[config.mk]
export PLATFORM = asap7
export DESIGN_NAME = single_wire_dht_rx
export DESIGN_NICKNAME = d
export VERILOG_FILES = /design/src/rtl/single_wire_dht_rx.sv
export SDC_FILE = /design/constraint.sdc
export NUM_CORES = 1
export LEC_CHECK = 0
export ABC_AREA = 1
export BUFFER_PORTS_ARGS = -buffer_cell BUFx2_ASAP7_75t_R
export CAP_MARGIN = 40
export CORE_MARGIN = 1.2
export CORE_UTILIZATION = 56
export CORNER = WC
export DETAILED_ROUTE_END_ITERATION = 12
export GPL_TIMING_DRIVEN = 1
export PLACE_DENSITY = 0.8
export REMOVE_ABC_BUFFERS = 1
export SLEW_MARGIN = 10
export SYNTH_ARGS = -nofsm -noshare
export SYNTH_HDL_FRONTEND = slang
export SYNTH_SLANG_ARGS = --single-unit
export TNS_END_PERCENT = 1
[constraint.sdc]
# times in ps, capacitances in fF
create_clock -name clk -period 880 [get_ports clk]
set_clock_uncertainty 5 [all_clocks]
set_input_delay 0 -clock clk [delete_from_list [all_inputs] [get_ports clk]]
set_output_delay 0 -clock clk [all_outputs]
set_load 0.5 [all_outputs]
[src/rtl/single_wire_dht_rx.sv]
// rtl/single_wire_dht_rx.sv - single-wire (DHT11/DHT22-style) sensor frame receiver
module single_wire_dht_rx #(
    parameter int CLK_MHZ       = 24,
    parameter int START_LOW_US  = 20000,
    parameter int DATA_BITS     = 40,
    parameter int ONE_THRESH_US = 40,
    parameter int CHECKSUM_EN   = 1,
    parameter int HOLDOFF_US    = 1000000,
    parameter int T_RESP_US     = 50,
    parameter int T_ACK_US      = 100,
    parameter int T_BITLOW_US   = 60,
    parameter int T_BITHIGH_US  = 80
) (
    input  logic                 clk,
    input  logic                 rst,
    input  logic                 start,
    input  logic                 wire_in,
    output logic                 wire_oe,
    output logic                 busy,
    output logic                 done,
    output logic                 valid,
    output logic [2:0]           err,
    output logic [DATA_BITS-1:0] out_data
);

    localparam int START_CYC   = START_LOW_US * CLK_MHZ;
    localparam int HOLD_CYC    = HOLDOFF_US * CLK_MHZ;
    localparam int RESP_CYC    = T_RESP_US * CLK_MHZ;
    localparam int ACK_CYC     = T_ACK_US * CLK_MHZ;
    localparam int BITLOW_CYC  = T_BITLOW_US * CLK_MHZ;
    localparam int BITHIGH_CYC = T_BITHIGH_US * CLK_MHZ;
    localparam int THRESH_CYC  = ONE_THRESH_US * CLK_MHZ;

    function automatic int max2(input int a, input int b);
        return (a > b) ? a : b;
    endfunction

    localparam int MAX_CYC = max2(max2(max2(START_CYC, HOLD_CYC), max2(RESP_CYC, ACK_CYC)),
                                  max2(max2(BITLOW_CYC, BITHIGH_CYC), THRESH_CYC));
    localparam int CNT_W   = $clog2(MAX_CYC + 1);
    localparam int BIT_W   = $clog2(DATA_BITS + 1);

    localparam logic [CNT_W-1:0] START_LAST   = CNT_W'(START_CYC - 1);
    localparam logic [CNT_W-1:0] HOLD_LAST    = CNT_W'(HOLD_CYC - 1);
    localparam logic [CNT_W-1:0] RESP_LAST    = CNT_W'(RESP_CYC - 1);
    localparam logic [CNT_W-1:0] ACK_LAST     = CNT_W'(ACK_CYC - 1);
    localparam logic [CNT_W-1:0] BITLOW_LAST  = CNT_W'(BITLOW_CYC - 1);
    localparam logic [CNT_W-1:0] BITHIGH_LAST = CNT_W'(BITHIGH_CYC - 1);
    localparam logic [CNT_W-1:0] THRESH       = CNT_W'(THRESH_CYC);
    localparam logic [BIT_W-1:0] LAST_BIT     = BIT_W'(DATA_BITS - 1);

    typedef enum logic [3:0] {
        S_IDLE, S_START_LOW, S_RESP, S_ACK_LOW, S_ACK_HIGH,
        S_BIT_LOW, S_BIT_HIGH, S_CHECK, S_HOLDOFF
    } state_t;

    state_t               state_q, state_d;
    logic [1:0]           sync_q, sync_d;
    logic [CNT_W-1:0]     phase_cnt_q, phase_cnt_d;
    logic [BIT_W-1:0]     bit_cnt_q, bit_cnt_d;
    logic [DATA_BITS-1:0] shift_q, shift_d;
    logic                 start_lat_q, start_lat_d;
    logic                 wire_oe_q, wire_oe_d;
    logic                 busy_q, busy_d;
    logic                 done_q, done_d;
    logic                 valid_q, valid_d;
    logic [2:0]           err_q, err_d;
    logic [DATA_BITS-1:0] out_data_q, out_data_d;

    logic                 wire_s;
    logic                 sum_ok;
    logic                 fail;
    logic [2:0]           fail_code;

    assign wire_s = sync_q[1];

    generate
        if (CHECKSUM_EN != 0 && DATA_BITS == 40) begin : g_sum
            logic [7:0] byte_sum;
            assign byte_sum = shift_q[39:32] + shift_q[31:24] + shift_q[23:16] + shift_q[15:8];
            assign sum_ok   = (byte_sum == shift_q[7:0]);
        end else begin : g_nosum
            assign sum_ok = 1'b1;
        end
    endgenerate

    always_comb begin
        state_d     = state_q;
        sync_d      = {sync_q[0], wire_in};
        phase_cnt_d = phase_cnt_q + 1'b1;
        bit_cnt_d   = bit_cnt_q;
        shift_d     = shift_q;
        start_lat_d = start_lat_q;
        done_d      = 1'b0;
        valid_d     = valid_q;
        err_d       = err_q;
        out_data_d  = out_data_q;
        fail        = 1'b0;
        fail_code   = 3'd0;

        case (state_q)
            S_IDLE: begin
                phase_cnt_d = '0;
                if (start) begin
                    state_d   = S_START_LOW;
                    bit_cnt_d = '0;
                    shift_d   = '0;
                end
            end
            S_START_LOW: begin
                if (phase_cnt_q == START_LAST) state_d = S_RESP;
            end
            S_RESP: begin
                if (!wire_s)                        state_d = S_ACK_LOW;
                else if (phase_cnt_q == RESP_LAST) begin fail = 1'b1; fail_code = 3'd1; end
            end
            S_ACK_LOW: begin
                if (wire_s)                         state_d = S_ACK_HIGH;
                else if (phase_cnt_q == ACK_LAST)  begin fail = 1'b1; fail_code = 3'd2; end
            end
            S_ACK_HIGH: begin
                if (!wire_s)                        state_d = S_BIT_LOW;
                else if (phase_cnt_q == ACK_LAST)  begin fail = 1'b1; fail_code = 3'd3; end
            end
            S_BIT_LOW: begin
                if (wire_s)                          state_d = S_BIT_HIGH;
                else if (phase_cnt_q == BITLOW_LAST) begin fail = 1'b1; fail_code = 3'd4; end
            end
            S_BIT_HIGH: begin
                // counter holds (high cycles - 1) when the falling edge is seen
                if (!wire_s) begin
                    shift_d   = {shift_q[DATA_BITS-2:0], (phase_cnt_q >= THRESH)};
                    bit_cnt_d = bit_cnt_q + 1'b1;
                    state_d   = (bit_cnt_q == LAST_BIT) ? S_CHECK : S_BIT_LOW;
                end else if (phase_cnt_q == BITHIGH_LAST) begin
                    fail      = 1'b1;
                    fail_code = 3'd5;
                end
            end
            S_CHECK: begin
                done_d  = 1'b1;
                state_d = S_HOLDOFF;
                if (sum_ok) begin
                    err_d      = 3'd0;
                    valid_d    = 1'b1;
                    out_data_d = shift_q;
                end else begin
                    err_d   = 3'd6;
                    valid_d = 1'b0;
                end
            end
            S_HOLDOFF: begin
                if (start) start_lat_d = 1'b1;
                if (phase_cnt_q == HOLD_LAST) begin
                    start_lat_d = 1'b0;
                    if (start_lat_q || start) begin
                        state_d   = S_START_LOW;
                        bit_cnt_d = '0;
                        shift_d   = '0;
                    end else begin
                        state_d = S_IDLE;
                    end
                end
            end
            default: state_d = S_IDLE;
        endcase

        if (fail) begin
            state_d = S_HOLDOFF;
            done_d  = 1'b1;
            valid_d = 1'b0;
            err_d   = fail_code;
        end
        if (state_d != state_q) phase_cnt_d = '0;
    end

    assign wire_oe_d = (state_d == S_START_LOW);
    assign busy_d    = (state_d != S_IDLE);

    always_ff @(posedge clk or posedge rst) begin
        if (rst) begin
            state_q     <= S_IDLE;
            sync_q      <= 2'b11;
            phase_cnt_q <= '0;
            bit_cnt_q   <= '0;
            shift_q     <= '0;
            start_lat_q <= 1'b0;
            wire_oe_q   <= 1'b0;
            busy_q      <= 1'b0;
            done_q      <= 1'b0;
            valid_q     <= 1'b0;
            err_q       <= 3'd0;
            out_data_q  <= '0;
        end else begin
            state_q     <= state_d;
            sync_q      <= sync_d;
            phase_cnt_q <= phase_cnt_d;
            bit_cnt_q   <= bit_cnt_d;
            shift_q     <= shift_d;
            start_lat_q <= start_lat_d;
            wire_oe_q   <= wire_oe_d;
            busy_q      <= busy_d;
            done_q      <= done_d;
            valid_q     <= valid_d;
            err_q       <= err_d;
            out_data_q  <= out_data_d;
        end
    end

    assign wire_oe  = wire_oe_q;
    assign busy     = busy_q;
    assign done     = done_q;
    assign valid    = valid_q;
    assign err      = err_q;
    assign out_data = out_data_q;

endmodule
==> results of run 1 <==
[layer usage]
layer	part of all wire, %	wire length, um	up-vias	GRT usage [%]
M7	0	0	-	0
M6	0	0	0	0
M5	2.5	50	0	2.31
M4	7.4	149	59	2.11
M3	54	1090	325	19.7
M2	36	719	4174	20.0
M1	-	-	2757	-
[Yosys cell counts]
library cell	instances
AND2x2	12
AND2x4	1
AND3x1	20
AND3x4	1
AND4x1	8
AO21x1	10
AO22x1	1
AOI211x1	26
AOI21x1	7
AOI22x1	2
BUFx12f	4
BUFx2	17
BUFx3	4
BUFx4f	1
BUFx6f	7
DFFASRHQNx1	125
FAx1	14
INVx1	139
INVx2	4
INVx3	5
INVx4	2
MAJx2	3
NAND2x1	63
NAND2x2	10
NAND3x1	13
NAND3x2	3
NOR2x1	54
NOR2x2	6
NOR3x1	8
NOR3x2	2
OA211x2	2
OA21x2	8
OAI21x1	94
OAI22x1	41
OR2x2	4
OR3x1	10
OR3x2	1
OR4x1	6
TIEHIx1	1
XNOR2x2	6
XOR2x2	35
[metrics by stage]
step	hold WS, ps	area (um2)	cells	total power [mW]
3_5_place_dp	1.96	126	1045	0.0975
5_1_grt	21.0	133	1094	0.238
2_1_floorplan	-23.9	117	871	0.0968
6_report	22.3	133	1094	0.232
3_3_place_gp	1.93	126	1045	0.0974
4_1_cts	17.2	132	1091	0.233
[logic make-up (layout without fill, tap and decap cells)]
kind of cell / Yosys count / count (layout)
AND/OR/NAND/NOR: 222 / 222
adder cells (fa/ha/maj): 17 / 17
buffers and inverters: 183 / 269
AO/OA/AOI/OAI: 191 / 191
flip-flops: 125 / 125
other: 1 / 125
XOR/XNOR: 41 / 41
[layout make-up]
class,instances,area (um2),area share [%]
inverters,150,6.93,5.22
tie cells,125,5.47,4.12
clock inverters,13,1.71,1.29
well taps,104,3.03,2.28
multi-input cells,471,57.8,43.5
clock buffers,19,3.65,2.75
flip-flops and latches,125,47.4,35.7
repair buffers,87,6.79,5.12
[state kept, by name (all words and copies together), names as in the netlist]
signal       cells
shift_q         40
bit_cnt_q        6
err              3
valid            1
phase_cnt_q     25
wire_oe          1
done             1
busy             1
sync_q           2
out_data        40
state_q          4
start_lat_q      1
[worst max-delay path by stage]
stage	startpoint	to	slack (ps)	cells after the start
4_1_cts	shift_q[17]	err[2]	-0.8	16
5_1_grt	shift_q[26]	out_data[30]	4	16
6_report	shift_q[17]	out_data[31]	38	16
2_1_floorplan	shift_q[17]	err[1]	-205	15
3_5_place_dp	shift_q[17]	err[2]	-11	16
3_3_place_gp	shift_q[17]	err[1]	13	16
[worst min-delay path, delay by kind of cell]
kind | cells | cell delay [ps]
AOI/OAI and AO/OA | 2 | 36
buffers and inverters | 2 | 56
and+or+nand+nor | 4 | 80
[where the power goes]
part | switching (mW) | leakage, nW | internal [mW]
clock network | 0.0613 | 96.5 | 0.0743
logic | 0.00613 | 1190 | 0.00102
registers | 0.000159 | 287 | 0.0876
total | 0.0676 | 1570 | 0.163
[repair_timing]
action                                  4_1_cts  5_1_grt
pin swaps                                     2        3
hold buffers                                 13        0
endpoints found under the setup margin       42       42
endpoints found under the hold margin        56        0
setup buffers                                 1        3
cloned                                        0        0
==> out/summary.txt, run 1 <==
run status: complete, no violations
# setup viols final: 0
Synth area leaders: DFFASRHQNx1 (41%), OAI21x1 (9.5%), INVx1 (5.2%)
fin crit share: 95.6%
# diodes: 0
Max Freq: 1.19 GHz
Largest delay share family, worst path: adder cells
Die Ht: 16.8 um
final worst setup slack: 38.4 ps
grt ovf: 0
post-synth top area share: 40.9%
CTS Root Cell: BUFx4
CTS clock-pin slew for the worst setup and hold paths: 24 ps
Max stage delay cell, worst path: FAx1
fillers: 1050
drt via density: 6.69
XOR/XNOR share of the synthesized area: 5.68%
Worst Hold Class: input port to register
P&R area growth vs syn: 14.6%
peak supply drop: 1030 uV
final wirelength: 2010 um
# rows: 52
final worst path period need: 842 ps
Slew Viols, Final: 0
#FFs+latches synth: 125
commonest cells after routing, fill and taps aside: INVx1 (137), DFFASRHQNx1 (125), TIEHIx1 (125)
commonest non-fill, non-tap cell in the layout: INVx1
Longest Clk Path Bufs: 2
Total GRT Usage: 9.08%
worst r2r dst: out_data[31]
CTS tree: done
Hold Path Stages: 8
Hold Path End: state_q[0]
critical path type: register to register
Hold Fails Final Rpt: 0
Compound-Gate Fraction of Synth Area: 21.3%
Seq/Total Area, Yosys: 40.9%
Final ANT Viol Nets: 0
Mapped Area: 116 um2
Max-slew headroom: 17.4%
DR WL/cell: 1.84 um
NumNets Final: 995
first-pass GRT wire length: 3360 um
pre-CTS setup slack: -11.1 ps
core area: 201 um2
1st-iter DRT viols: 189
area share of fa/ha/maj cells after synthesis: 2.81%
largest net degree at the start of global routing: 77
CP Max Fanout: 29
Netlist cell types: 41
TritonCTS buffer count: 17
Initial Util: 57.7%
Simple-Gate Fraction of Synth Area: 20.1%
I/O Buffers: 50
Finished Core Util: 66.1%
Critical Path RT: 961 ps
setup TNS: 0 ps
drt first pass iters: 3
Reg2Reg Setup Slack: 38 ps
largest family of logic cells by synthesized area: compound AO/OA/AOI/OAI gates
Critical R2R Launch: shift_q[17]
crit path cell chain: INVx1 -> FAx1 -> FAx1 -> NAND2x1 -> INVx1 -> FAx1 -> NOR2x1 -> NOR2x1 -> NAND2x1 -> NOR2x1 -> NAND2x1 -> NOR3x1 -> NAND3x1 -> BUFx10 -> OAI21x1 -> OAI21x1
syn_area_per_cell: 0.149 um2
vias in the first global route: 6970
Leak Pwr: 1570 nW
Worst-Margin Slew: 264 ps
I/O pins: 51
Syn Inst Count: 780
Worst EP arrival: 922 ps
share of cells above drive strength 1: 22.8%
pwr dens: 1750 mW/mm2
Clock Sinks: 125
min-delay src: start
Synth Warn #: 1
Clk Latency, worst-skew pair: 124 ps
H-tree levels: 4
Die ar.: 282 um2
RePlAce Congestion: 0.558
Worst setup EP type: register
Worst setup SP type: register
Via Count: 7315
DP HPWL: 1470 um
max_cap viols: 0
CP Buf/Inv Count: 3
path depth of the worst reg2reg path: 16
slowest stage delay, CP: 118 ps
leading area contributor after synthesis: DFFASRHQNx1
Remaining DRCs: 0
Die W: 16.8 um
RSZ-0062 raised after global routing: no
(Power assumes the default switching activity.)
==> run 2, diff against run 1 <==
- CORE_UTILIZATION: 56 -> 57
- CTS_BUF_LIST: not set -> BUFx2_ASAP7_75t_R BUFx4_ASAP7_75t_R BUFx8_ASAP7_75t_R
- PLACE_DENSITY: 0.8 -> 0.81
==> out/summary.txt, run 2 (same netlist as run 1, synthesis figures left out) <==
drt via density: 6.66
commonest non-fill, non-tap cell in the layout: INVx1
final wirelength: 1970 um
fin crit share: 96.3%
RSZ-0062 raised after global routing: no
Reg2Reg Setup Slack: 33 ps
Die ar.: 277 um2
1st-iter DRT viols: 198
DP HPWL: 1440 um
Final ANT Viol Nets: 0
sequential cell area: 47.4 um2
vias in the first global route: 6781
Clock Sinks: 125
Worst setup SP type: register
Leak Pwr: 1570 nW
TritonCTS buffer count: 17
Max Freq: 1.18 GHz
core area: 199 um2
Worst EP arrival: 921 ps
Clk Latency, worst-skew pair: 116 ps
Finished Core Util: 66.7%
Die Ht: 16.7 um
run status: complete, no violations
setup TNS: 0 ps
Longest Clk Path Bufs: 2
Slew Viols, Final: 0
# rows: 52
P&R area growth vs syn: 14.8%
Initial Util: 58.1%
Worst Hold Class: input port to register
NumNets Final: 997
Via Count: 7304
Die W: 16.7 um
critical path type: register to register
area of the multi-input gates: 57.8 um2
Hold Fails Final Rpt: 0
I/O Buffers: 50
DR WL/cell: 1.80 um
RePlAce Congestion: 0.568
commonest cells after routing, fill and taps aside: INVx1 (136), DFFASRHQNx1 (125), TIEHIx1 (125)
CTS Root Cell: BUFx4
Worst-Margin Slew: 263 ps
I/O pins: 51
share of cells above drive strength 1: 23.1%
Worst setup EP type: register
first-pass GRT wire length: 3310 um
H-tree levels: 4
CP Max Fanout: 23
peak supply drop: 848 uV
Total GRT Usage: 9.01%
# setup viols final: 0
fillers: 1025
CTS tree: done
Critical Path RT: 953 ps
max_cap viols: 0
final worst path period need: 847 ps
drt first pass iters: 4
grt ovf: 0
largest net degree at the start of global routing: 75
Remaining DRCs: 0
Max-slew headroom: 17.8%
CTS clock-pin slew for the worst setup and hold paths: 26 ps
final hold slack: 11.0 ps
# diodes: 0
pwr dens: 1600 mW/mm2
[run 2: cell count changes in the layout (fill, tap and decap cells not counted), sizes merged]
cell,previous run,this run
BUF,106,107
CKINVDC,2,3
[run 2: timing repair]
item / in CTS / in global routing
setup buffers: 0 / 4
gates resized for setup: 0 / 5
hold endpoints to repair: 78 / 13
setup endpoints to repair: 0 / 42
hold buffers: 11 / 2
[run 2: cell type report]
cell class	instances	area share, %
clock buffer	18	2.24
clock inverter	14	1.48
timing repair buffer	89	5.61
multi-input combinational	471	43.4
sequential	125	35.6
tie	125	4.11
tap	104	2.28
inverter	150	5.22
[run 2: power by group]
part | leakage [nW] | switching [mW] | internal (mW) | total, mW
Combinational | 1210 | 0.00619 | 0.00156 | 0.00896
Clock | 77.7 | 0.0580 | 0.0580 | 0.116
Sequential | 287 | 0.000160 | 0.0874 | 0.0879
Total | 1570 | 0.0644 | 0.147 | 0.213
[run 2: path summary, 6_finish.rpt]
kind,from,end,depth (start not counted)
worst max register to register,shift_q[25],out_data[23],16
worst min register to register,sync_q[0],sync_q[1],1
worst max-delay path,shift_q[25],out_data[23],16
worst min-delay path,wire_in,sync_q[0],6
min in group asynchronous,rst,phase_cnt_q[15],7
max in group asynchronous,rst,sync_q[0],9
[run 2: critical path, stage by stage (launching register included)]
cell and delay, ps:
DFFASRHQNx1 93, INVx1 29, FAx1 97, FAx1 131, NAND2x1 41, INVx1 25, FAx1 35, INVx1 46
XOR2x2 62, NOR2x1 20, OR3x1 53, NOR2x1 19, NAND2x1 16, NOR2x1 21, NAND2x1 24, BUFx6f 49
OAI21x1 28
[run 2: stage by stage]
step | power (mW) | instances | instance area (um2) | setup slack (ps)
4_1_cts | 0.214 | 1088 | 132 | 2.28
2_1_floorplan | 0.0968 | 871 | 117 | -205
3_3_place_gp | 0.0974 | 1045 | 126 | 13.5
5_1_grt | 0.220 | 1096 | 133 | 0.0139
6_report | 0.213 | 1096 | 133 | 32.6
3_5_place_dp | 0.0975 | 1045 | 126 | 2.32
[run 2: routing by layer]
metal / track usage (%) / wire length [um]
M3: 19.1 / 1070
M7: 0 / 0
M5: 2.23 / 46
M6: 0 / 0
M4: 1.93 / 126
M2: 20.6 / 730
==> run 3, diff against run 2 <==
- REMOVE_ABC_BUFFERS: 1 -> not set
==> out/summary.txt, run 3 (same netlist as run 1, synthesis figures left out) <==
Max-slew headroom: 20.2%
pwr dens: 1620 mW/mm2
Die W: 16.7 um
Leak Pwr: 1560 nW
Clk Latency, worst-skew pair: 117 ps
fin crit share: 96.5%
RePlAce Congestion: 0.525
share of cells above drive strength 1: 23.1%
Die ar.: 277 um2
final non-filler cell total: 1095
largest net degree at the start of global routing: 76
Clock Sinks: 125
Worst Hold Class: input port to asynchronous set/reset pin
failing checks: negative hold slack
core area: 199 um2
worst r2r dst: out_data[1]
CTS tree: done
final wirelength: 1980 um
# setup viols final: 0
CTS clock-pin slew for the worst setup and hold paths: 26 ps
critical path type: register to register
Slew Viols, Final: 0
vias in the first global route: 6889
final hold slack: -2.87 ps
CTS Root Cell: BUFx4
# rows: 52
I/O Buffers: 50
commonest cells after routing, fill and taps aside: INVx1 (136), DFFASRHQNx1 (125), TIEHIx1 (125)
Final ANT Viol Nets: 0
Inst Count DP: 1045
run status: finished, violations left
# diodes: 0
Die Ht: 16.7 um
Max Freq: 1.18 GHz
Hold Fails Final Rpt: 1
Via Count: 7300
1st-iter DRT viols: 225
Remaining DRCs: 0
final worst path period need: 849 ps
NumNets Final: 996
Reg2Reg Setup Slack: 31 ps
peak supply drop: 699 uV
Worst-Margin Slew: 255 ps
commonest non-fill, non-tap cell in the layout: INVx1
Critical R2R Launch: shift_q[9]
DR WL/cell: 1.81 um
path depth of the worst reg2reg path: 16
drt via density: 6.67
Critical Path RT: 955 ps
DP HPWL: 1440 um
max_cap viols: 0
I/O pins: 51
TritonCTS buffer count: 17
first-pass GRT wire length: 3330 um
Worst setup SP type: register
Worst setup EP type: register
P&R area growth vs syn: 14.5%
Total GRT Usage: 9.08%
CP Max Fanout: 16
grt ovf: 0
Longest Clk Path Bufs: 2
Initial Util: 58.1%
H-tree levels: 4
RSZ-0062 raised after global routing: yes
drt first pass iters: 3
Worst EP arrival: 924 ps
==> run 3: changes by cell type in the layout (fill, tap and decap cells not counted), sizes merged <==
cell	before	now
BUF	107	106
==> run 3: per-layer routing <==
metal	track usage (%)	up-vias	wire length, um
M7	0	-	0
M6	0	0	0
M5	2.45	0	43
M4	1.91	52	154
M3	19.6	392	1090
M2	20.2	4099	695
M1	-	2757	-
==> run 3: repair_timing <==
action                                 4_1_cts  5_1_grt
pin swaps                                    2        5
gates cloned                                 0        1
setup endpoints to repair                   42       42
setup buffers                                1        5
hold buffers                                11        0
endpoints found under the hold margin       53        0
==> run 3: cell type report <==
type	count	area [um2]
Multi-Input combinational cell	471	57.9
Clock inverter	14	1.95
Clock buffer	18	3.08
Timing Repair Buffer	88	6.90
Sequential cell	125	47.4
Fill cell	997	66.7
Inverter	150	6.94
Tie cell	125	5.47
Tap cell	104	3.03
==> run 3: worst max-delay path by stage <==
| stage | startpoint | end | slack, ps | cells after the start |
|---|---|---|---|---|
| after floorplan | shift_q[17] | out_data[22] | 6 | 16 |
| after global placement | shift_q[17] | err[2] | -2 | 16 |
| after detailed placement | shift_q[17] | err[2] | -26 | 16 |
| after CTS | shift_q[9] | out_data[38] | 2 | 16 |
| after global routing | shift_q[9] | out_data[2] | -8 | 16 |
| final | shift_q[9] | out_data[1] | 31 | 16 |
==> run 3: report_power, final <==
part           internal, mW  switching, mW  total [mW]
Combinational      0.000948        0.00604     0.00819
Sequential           0.0875       0.000160      0.0879
Clock                0.0599         0.0588       0.119
Total                 0.148         0.0650       0.215
==> run 3: worst max-delay path, stage by stage, from the launching register on <==
cell and delay, ps:
DFFASRHQNx1 93, INVx1 29, FAx1 105, FAx1 128, NAND2x1 37, INVx1 25
FAx1 86, NOR2x1 36, NOR2x1 27, NAND2x1 24, NOR2x1 21, NAND2x1 23
NOR3x1 31, NAND3x2 43, BUFx10 52, OAI21x1 23, OAI21x1 18
==> run 3: per-stage QoR <==
step           total power, mW  area (um2)  utilization [%]  setup WS (ps)  setup TNS (ps)
2_1_floorplan           0.0970         121                -           5.87               0
3_3_place_gp            0.0974         126             63.1          -1.78           -3.53
3_5_place_dp            0.0974         126             63.1          -25.7            -361
4_1_cts                  0.216         132             66.1           2.00               0
5_1_grt                  0.221         133             66.5          -8.18           -92.7
6_report                 0.215         133             66.5           30.6               0
